## config.mk

```make
export PLATFORM = ihp-sg13g2
export DESIGN_NAME = code_ram_loader
export DESIGN_NICKNAME = d
export VERILOG_FILES = /design/src/rtl/code_ram_loader.sv
export SDC_FILE = /design/constraint.sdc
export NUM_CORES = 1
export LEC_CHECK = 0
export BUFFER_PORTS_ARGS = -buffer_cell sg13g2_buf_2
export CORE_UTILIZATION = 35
export DETAILED_ROUTE_END_ITERATION = 7
export SLEW_MARGIN = 10
export SYNTH_ARGS = -nofsm -noshare
export SYNTH_HDL_FRONTEND = slang
export SYNTH_SLANG_ARGS = --single-unit
```

## constraint.sdc

```tcl
create_clock -name clk -period 1.3 [get_ports clk]
set_clock_uncertainty 0.2 [all_clocks]
set_input_delay 0.195 -clock clk [delete_from_list [all_inputs] [get_ports clk]]
set_output_delay 0.195 -clock clk [all_outputs]
set_load 0.01 [all_outputs]
```

## src/rtl/code_ram_loader.sv

```systemverilog
// rtl/code_ram_loader.sv - byte stream to code RAM loader (Avalon-MM debug-write master)
// Packs bytes little-endian into words, writes them with debugaccess, holds the CPU in reset meanwhile.
module code_ram_loader #(
  parameter int ADDR_W = 16,
  parameter int DEPTH  = 40000
) (
  input  logic              clk,
  input  logic              reset,
  input  logic              start,
  input  logic [ADDR_W-1:0] base_addr,
  input  logic              s_valid,
  output logic              s_ready,
  input  logic [7:0]        s_data,
  input  logic              s_last,
  output logic [ADDR_W-1:0] avm_address,
  output logic [3:0]        avm_byteenable,
  output logic              avm_chipselect,
  output logic              avm_write,
  output logic              avm_debugaccess,
  output logic [31:0]       avm_writedata,
  input  logic              avm_waitrequest,
  output logic              busy,
  output logic              done,
  output logic              error,
  output logic [ADDR_W:0]   word_count,
  output logic              cpu_reset_req
);

  typedef enum logic [2:0] {IDLE, COLLECT, WRITE, DRAIN, FINISH} state_t;

  // One extra address bit so a wrap past the ADDR_W range still reads as out of bounds.
  localparam logic [ADDR_W:0] LAST_ADDR = (ADDR_W + 1)'(DEPTH - 1);
  localparam logic [ADDR_W:0] ONE       = (ADDR_W + 1)'(1);

  state_t          state, state_next;
  logic [ADDR_W:0] addr;
  logic [ADDR_W:0] word_cnt;
  logic [1:0]      lane;
  logic [31:0]     data;
  logic [3:0]      be;
  logic            last_pending;
  logic            error_q;

  logic byte_acc;
  logic word_end;
  logic addr_oob;

  assign byte_acc = s_valid && s_ready;
  assign word_end = (state == COLLECT) && byte_acc && ((lane == 2'd3) || s_last);
  assign addr_oob = (addr > LAST_ADDR);

  always_ff @(posedge clk) begin
    if (reset) begin
      state <= IDLE;
    end else begin
      state <= state_next;
    end
  end

  always_comb begin
    state_next = state;
    unique case (state)
      IDLE: begin
        if (start) state_next = COLLECT;
      end
      COLLECT: begin
        // An out-of-range word never reaches WRITE: flag it and drain or finish.
        if (word_end) begin
          if (addr_oob) state_next = s_last ? FINISH : DRAIN;
          else          state_next = WRITE;
        end
      end
      WRITE: begin
        if (!avm_waitrequest) state_next = last_pending ? FINISH : COLLECT;
      end
      DRAIN: begin
        if (byte_acc && s_last) state_next = FINISH;
      end
      FINISH: begin
        state_next = IDLE;
      end
      default: state_next = IDLE;
    endcase
  end

  always_ff @(posedge clk) begin
    if (reset) begin
      addr         <= '0;
      word_cnt     <= '0;
      lane         <= '0;
      data         <= '0;
      be           <= '0;
      last_pending <= 1'b0;
      error_q      <= 1'b0;
    end else begin
      case (state)
        IDLE: begin
          if (start) begin
            addr         <= {1'b0, base_addr};
            word_cnt     <= '0;
            lane         <= '0;
            data         <= '0;
            be           <= '0;
            last_pending <= 1'b0;
            error_q      <= 1'b0;
          end
        end
        COLLECT: begin
          if (byte_acc) begin
            data[{lane, 3'b000} +: 8] <= s_data;
            be[lane]                  <= 1'b1;
            lane                      <= lane + 2'd1;
            if (word_end) begin
              last_pending <= s_last;
              if (addr_oob) begin
                error_q <= 1'b1;
                data    <= '0;
                be      <= '0;
                lane    <= '0;
              end
            end
          end
        end
        WRITE: begin
          if (!avm_waitrequest) begin
            word_cnt <= word_cnt + ONE;
            addr     <= addr + ONE;
            data     <= '0;
            be       <= '0;
            lane     <= '0;
          end
        end
        default: ;
      endcase
    end
  end

  assign s_ready         = (state == COLLECT) || (state == DRAIN);
  assign avm_write       = (state == WRITE);
  assign avm_chipselect  = (state == WRITE);
  assign avm_debugaccess = (state == WRITE);
  assign avm_address     = addr[ADDR_W-1:0];
  assign avm_writedata   = data;
  assign avm_byteenable  = be;
  assign busy            = (state == COLLECT) || (state == WRITE) || (state == DRAIN);
  assign done            = (state == FINISH);
  assign error           = error_q;
  assign word_count      = word_cnt;
  assign cpu_reset_req   = busy;

endmodule

```

==> results list, run 1 <==
* Pin count of the biggest net entering global routing: 17
- The layout has 1080 filler cells.
* Number of global-route vias before repair: between 4000 and 5000
- In the post-route analysis, the smallest setup slack over all paths is -0.195 ns.
- Area enclosed by the die boundary: between 30000 and 40000 µm²
* Detailed-route via count: 4476
* WL per Instance: between 20 and 25 µm
* Biggest area contributors in the synthesized netlist: sg13g2_dfrbpq_1, sg13g2_a21oi_1, sg13g2_nand2_1
- CTS Buf Count: 17
* Final number of max-transition violations: 0
* Leakage power figure: about 660 nW
- Walking the worst path, the cells encountered are buf_8, nor2_2, nand3_1, buf_1, buf_8, buf_8, nor3_1, nor4_2.
* Final wirelength: 20.2 mm
* Share of Yosys cell area claimed by the top area cell type: about 50%
* Synthesized flop and latch total: between 70 and 80
- Number of buffers and inverters on the critical path: 4
* Xor-xnor portion of the synthesized cell area: under 10%
- Setup repair after global routing could not meet its margin everywhere.
* Highest attainable clock frequency: 669 MHz
* Most used cells in the layout excluding fill and tap cells: sg13g2_buf_2, sg13g2_buf_1, sg13g2_nand2_1, sg13g2_tiehi, sg13g2_dfrbpq_1
* Main combinational cell family by area after synthesis: simple AND/OR/NAND/NOR gates
- Rel. slew slack: 89.4%
* Initial antenna violation count: 0
- Run status: finished with violations
- CTS built an H-tree with a depth of 4.
- Buffer levels on the longest clock path: 2
* Share of synthesized area spent on multiplexers: 0.241%
- Clock tree from TritonCTS: done
* Post-Place Cells: 722
* Area fraction in and, or, nand and nor cells after synthesis: 24.5%
* Count of cell types in the netlist: 37
* Gp weighted congestion: 0.510
- The library cell used most frequently in the layout, excluding fill and tap cells, is sg13g2_buf_2.
- Synthesis Warnings: 1
- Buffers placed on the I/O ports in this run total 106.
- In this run the cell area of the synthesized design comes to 7530 µm².
* Clock root buffer: sg13g2_buf_8
* CP dominant cell by count: sg13g2_buf_8
* Critical Path Sink Type: flip-flop
- For this run the aggregate overflow at the end of global routing stands at 0.
- Largest fanout of any net on the critical path: 7
* Complex-gate fraction of the synthesized area: 14.2%
- The finished layout holds 817 standard cells, fillers aside.
- The first detailed-routing pass took 4 iterations.
- By startpoint and endpoint, the worst setup path is classified as reg -> reg.
* Number of core rows: 38
* Fin. Hold Viols: 0
- Power per cell area: 614 nW/µm²
- Seq/Total Area, Yosys: 50.1%
- 0 antenna diodes ended up in the layout.
- Setup-failing EPs final: 77
- Synth-to-Final Area Change: 61.8%
* CTS Sinks: 77
* Synth area leader: sg13g2_dfrbpq_1
- The final critical path takes up 115% of the cycle.
- Violations in the final reports: fanout limit, setup timing
- The die is 182 µm tall.
- DRC viols: 0
- The clock reaches the later pin of the worst-skew pair after 0.29 ns.
- Once detailed placement completed, the half-perimeter wirelength came to 14.0 mm.
- The detailed router finished its first iteration with 350 violations.
- Number of violations of the max-capacitance limit: 0
- The post-route netlist has 33.2% of its cells at a drive strength greater than 1.
- Antenna-violating nets left: 0
* Horizontal extent of the die: around 180 µm
- During tapcell insertion the tool placed 0 well taps.
- After the last flow step, the layout net total stands at 834.
* Pins over their fanout limit: 1
- At the worst endpoint, the required time is 1.26 ns.
- Maximum vdd drop: 7.81 mV
- Synthesized netlist cell count: 485
- Average cell area after synthesis: 15.5 µm²
- Global routing used 7.95% of the available tracks across all layers.
- Via count normalized by instance count: 5.48
- STA classifies the critical path startpoint as a flip-flop.
- Summed over all failing endpoints, the final setup total negative slack is -8.14 ns.
* Clock edge transition at the registers on the reported setup and hold paths: 0.03 ns
* Type of the worst min-delay path: in -> reg
- In this run the count of I/O pins placed on the die edge is 107.
- Max stage delay on crit path: around 0.22 ns
* Worst-margin pin slew: 0.267 ns
- CP max stage cell: sg13g2_nor3_1
- The region available for standard cell placement spans 21000 µm².
* Initial core utilization: 35.8%
- Final critical path time including I/O delays and setup: 1.49 ns
* Arrival time at the worst endpoint: ~1.5 ns
- In this design, the largest share of critical-path delay is due to simple AND/OR/NAND/NOR gates.
- The first global-routing pass estimated 30.0 mm of wire.
-- synth_stat cells (all sizes together) --
cell type	n
nand3	11
xor2	6
or3	1
and2	5
nand4	11
dfrbpq	77
a21oi	65
nor4	8
buf	50
or4	3
nand3b	2
nor2	39
o21ai	22
nand2b	15
nand2	80
nor2b	6
xnor2	10
and4	6
and3	5
mux2	1
a21o	9
a22oi	3
or2	5
a221oi	9
tiehi	1
inv	21
nor3	14
-- through the flow --
step / cell area, µm² / worst slack (ns) / total power [mW] / utilization (%) / hold slack (ns)
final: 12200 / -0.195 / 7.48 / 57.9 / 0.0199
after global routing: 12200 / -0.251 / 7.72 / 57.9 / 0.0258
after CTS: 11600 / -0.138 / 7.34 / 55.1 / 0.00729
after detailed placement: 9640 / -0.188 / 4.30 / 45.8 / 0.0821
after global placement: 9640 / -0.149 / 4.29 / 45.8 / 0.0802
after floorplan: 8090 / -0.0312 / 3.91 / - / 0.0743
-- final timing paths --
check | from | end | slack (ns) | depth (start not counted)
min reg2reg | avm_byteenable[3]$_SDFFE_PP0P_ | avm_byteenable[3]$_SDFFE_PP0P_ | 0.09 | 2
min | base_addr[3] | addr[3]$_SDFFE_PP0P_ | 0.02 | 4
max | state[2]$_SDFFE_PP0P_ | addr[11]$_SDFFE_PP0P_ | -0.19 | 8
max reg2reg | state[2]$_SDFFE_PP0P_ | addr[11]$_SDFFE_PP0P_ | -0.19 | 8
-- metal layers --
layer	vias to the layer above	wire length, µm	global-route usage [%]
Metal5	-	0	0
Metal4	0	938	0.149
Metal2	2036	11600	22.1
Metal1	2267	-	-
Metal3	173	7630	10.9
-- what timing repair did --
item / in CTS / in global routing
pin swaps: 39 / 49
setup buffers: 27 / 16
hold buffers: 24 / 0
hold endpoints to repair: 49 / 0
resized for setup: 74 / 72
setup endpoints to repair: 79 / 83
-- where the power goes --
part           internal, mW  switching, mW
combinational         0.657          0.617
clock                  1.95          0.832
sequential             3.37         0.0498
-- worst register-to-register path, stage delays in order, from the launching register on --
cell             delay, ns
sg13g2_dfrbpq_2       0.20
sg13g2_buf_8          0.08
sg13g2_nor2_2         0.10
sg13g2_nand3_1        0.17
sg13g2_buf_1          0.12
sg13g2_buf_8          0.08
sg13g2_buf_8          0.08
sg13g2_nor3_1         0.22
sg13g2_nor4_2         0.10
-- cell families after synthesis --
| logic type | count (synthesis) |
|---|---|
| buffers and inverters | 71 |
| DFF | 77 |
| and+or+nand+nor | 211 |
| muxes | 1 |
| other | 1 |
| AOI/OAI and AO/OA | 108 |
| xor gates and xnor gates | 16 |
-- state kept, by name, summed over array words and instances (netlist names) --
register and cells:
avm_byteenable 4, avm_writedata 32, last_pending 1, state 3, word_count 17, addr 17, error 1, lane 2
-- cell type report --
type	instances	area (µm²)	share of cell area (%)
multi-input cells	336	3550	29.1
repair buffers	274	3310	27.2
inverters	21	127	1.04
clock inverters	3	16.3	0.134
tie cells	77	559	4.59
flip-flops and latches	77	3790	31.1
clock buffers	29	836	6.87
Power figures use the tool's default switching activity.
==> inputs of run 2 (changes only) <==
- PLACE_DENSITY: unset -> 0.69
- REMOVE_ABC_BUFFERS: unset -> 1
==> results list, run 2 (synthesized netlist as in run 1, its figures left out) <==
- 107 I/O pins were placed.
- The core region is 21000 µm².
* Number of filler cells placed in the layout: 1079
- Drt initial violations: 424
- Flip-flop count of the largest register, all copies and words added: 32
* Setup TNS: -3.81 ns
- Clock-pin slew was measured on the worst setup and hold paths at 0.03 ns.
- Per report_power, the sequential group accounts for 46.5% of the total.
* Fin. Hold Viols: 0
* Post-route core utilization: 57.7%
- For this design the total switching power over the nets is 1.43 mW.
- For this floorplan the total number of well-tap instances is 0.
- Final critical-path share of the clock period: 109%
* RSZ-0062 raised after global routing: yes
- The worst setup path is captured at a flip-flop.
* Detailed-route via count: ~4500
- The number of antenna violations at the first check in global routing came to 0.
- Power per cell area: 605 nW/µm²
* Buffer levels on the longest clock path: 2
- Summed over all layers, the routed wires come to around 20 mm.
- Port buffering added 106 buffers.
- In the global route stage, overall resource usage came out at 7.64%.
- The via count of the first global-routing pass was 4512.
- Pins over their fanout limit: 1
* Die Ht: around 180 µm
* Clock root buffer: sg13g2_buf_8
- The first global-routing pass estimated 29.2 mm of wire.
* Initial core utilization: 35.8%
* Clock tree from TritonCTS: done
- In this run the tightest slew margin relative to its limit is 91.4%.
* Length of the first detailed-routing pass in iterations: 4
- Horizontal extent of the die: 182 µm
- Compared with the post-synthesis result, the final layout area differs by 61.1%.
- Worst-margin pin slew: 0.217 ns
- The final layout contains 846 nets.
* Total internal power: ~6 mW
* Leakage power figure: 665 nW
- Ratio of cells with drive above 1 in the final layout: between 30% and 40%
- In this run the remaining antenna-violating nets after routing total 0.
- WL per Instance: between 20 and 25 µm
- Per report_power, the combinational group accounts for 17.8% of the total.
- The tool flagged a number of max-cap violations equal to 0.
- CTS Buf Count: 17
- Arrival time at the worst endpoint: 1.38 ns
* Kind of critical path: reg -> reg
- Fraction of power spent switching nets: 19.5%
- Setup violations remaining at the end of the flow were counted as 78.
* Largest fanout of any net on the critical path: 4
- Smallest setup slack after layout: -0.121 ns
- The min-delay analysis places its worst path in the category in -> reg.
* Clock network power share: between 30 and 40%
* DRC viols: 0
- CTS Sinks: 77
- The floorplan has 38 rows.
* Leading cell type in the layout, fill and taps excluded: sg13g2_buf_2
- Pin count of the biggest net entering global routing: 17
- The wire-length estimate of the detail-placed layout is 13.8 mm.
- Routability-driven placement finished with a final weighted congestion of 0.511.
* Most used cells in the layout excluding fill and tap cells: sg13g2_buf_2, sg13g2_buf_1, sg13g2_tiehi
* Critical Path Source Type: flip-flop
- Area enclosed by the die boundary: 33000 µm²
- For this run the aggregate overflow at the end of global routing stands at 0.
- Static timing analysis puts the maximum clock frequency at 704 MHz.
* Maximum vdd drop: 18.7 mV
* Clock insertion delay at the later pin of the skew report: 0.30 ns
- 0 antenna diodes ended up in the layout.
- Final critical path time including I/O delays and setup: 1.42 ns
* Via count normalized by instance count: 5.53
- Run status: finished with violations
* Violations in the final reports: fanout limit, setup timing
- The completed layout was analyzed and its total power is 7.34 mW.
* H-tree level count: 4
* Final number of max-transition violations: 0
* Data required time at the worst endpoint: 1.26 ns
-- run 2: cell count changes in the layout (fill, tap and decap cells not counted), moves of 3 or more --
cell	previous run	this run
sg13g2_a21oi_1	28	38
sg13g2_a21oi_2	37	27
sg13g2_buf_1	96	80
sg13g2_buf_2	118	139
sg13g2_buf_4	10	6
sg13g2_dfrbpq_1	69	72
sg13g2_dfrbpq_2	8	5
sg13g2_nand2_1	77	72
sg13g2_nand2_2	3	8
sg13g2_nor2_1	17	13
sg13g2_nor2_2	22	26
-- run 2: final cells by class --
type                       count  area, µm²  area share [%]
clock inverter                 3       16.3           0.135
clock buffer                  17        749            6.18
timing repair buffer         286       3350            27.6
multi-input combinational    336       3560            29.3
inverter                      21        120           0.987
tie                           77        559            4.61
sequential                    77       3780            31.2
-- run 2: per-layer routing --
metal / wire length, µm / GRT usage [%]
Metal3: 7470 / 10.8
Metal5: 9 / 0
Metal2: 10800 / 20.7
Metal4: 1190 / 0.258
-- run 2: metrics by stage --
stage / instances / hold slack [ns] / worst slack (ns) / area [µm²]
global placement: 729 / 0.0781 / -0.120 / 9660
detailed placement: 729 / 0.0833 / -0.154 / 9660
CTS: 797 / 0.00156 / -0.0870 / 11300
finish: 817 / 0.0135 / -0.121 / 12100
global route: 817 / 0.0137 / -0.197 / 12100
floorplan: 511 / 0.0477 / -1.06 / 7610
-- run 2: final timing paths --
kind / startpoint / to / slack, ns / cells past startpoint
max: addr[6]$_SDFFE_PP0P_ / addr[16]$_SDFFE_PP0P_ / -0.12 / 8
min: base_addr[3] / addr[3]$_SDFFE_PP0P_ / 0.01 / 4
max reg2reg: addr[6]$_SDFFE_PP0P_ / addr[16]$_SDFFE_PP0P_ / -0.12 / 8
min reg2reg: avm_byteenable[3]$_SDFFE_PP0P_ / avm_byteenable[3]$_SDFFE_PP0P_ / 0.09 / 2
-- run 2: power by group through the flow --
stage	combinational (mW)	sequential (mW)	clock, mW
global route	1.41	3.42	2.76
floorplan	0.336	3.48	0
finish	1.30	3.41	2.62
detailed placement	0.890	3.43	0
global placement	0.866	3.43	0
CTS	1.04	3.41	2.67
-- run 2: repair_timing --
action	4_1_cts	5_1_grt
setup buffers	25	22
resized for setup	47	107
hold endpoints to repair	49	0
endpoints found under the setup margin	78	84
pin swaps	31	67
hold buffers	24	0
-- run 2: worst max-delay path: stages (launching register included) --
cell             delay (ns)
sg13g2_dfrbpq_1        0.18
sg13g2_buf_2           0.09
sg13g2_nand3_1         0.09
sg13g2_buf_4           0.11
sg13g2_nor3_2          0.13
sg13g2_buf_1           0.11
sg13g2_nand4_1         0.14
sg13g2_xor2_1          0.14
sg13g2_nor2_1          0.09
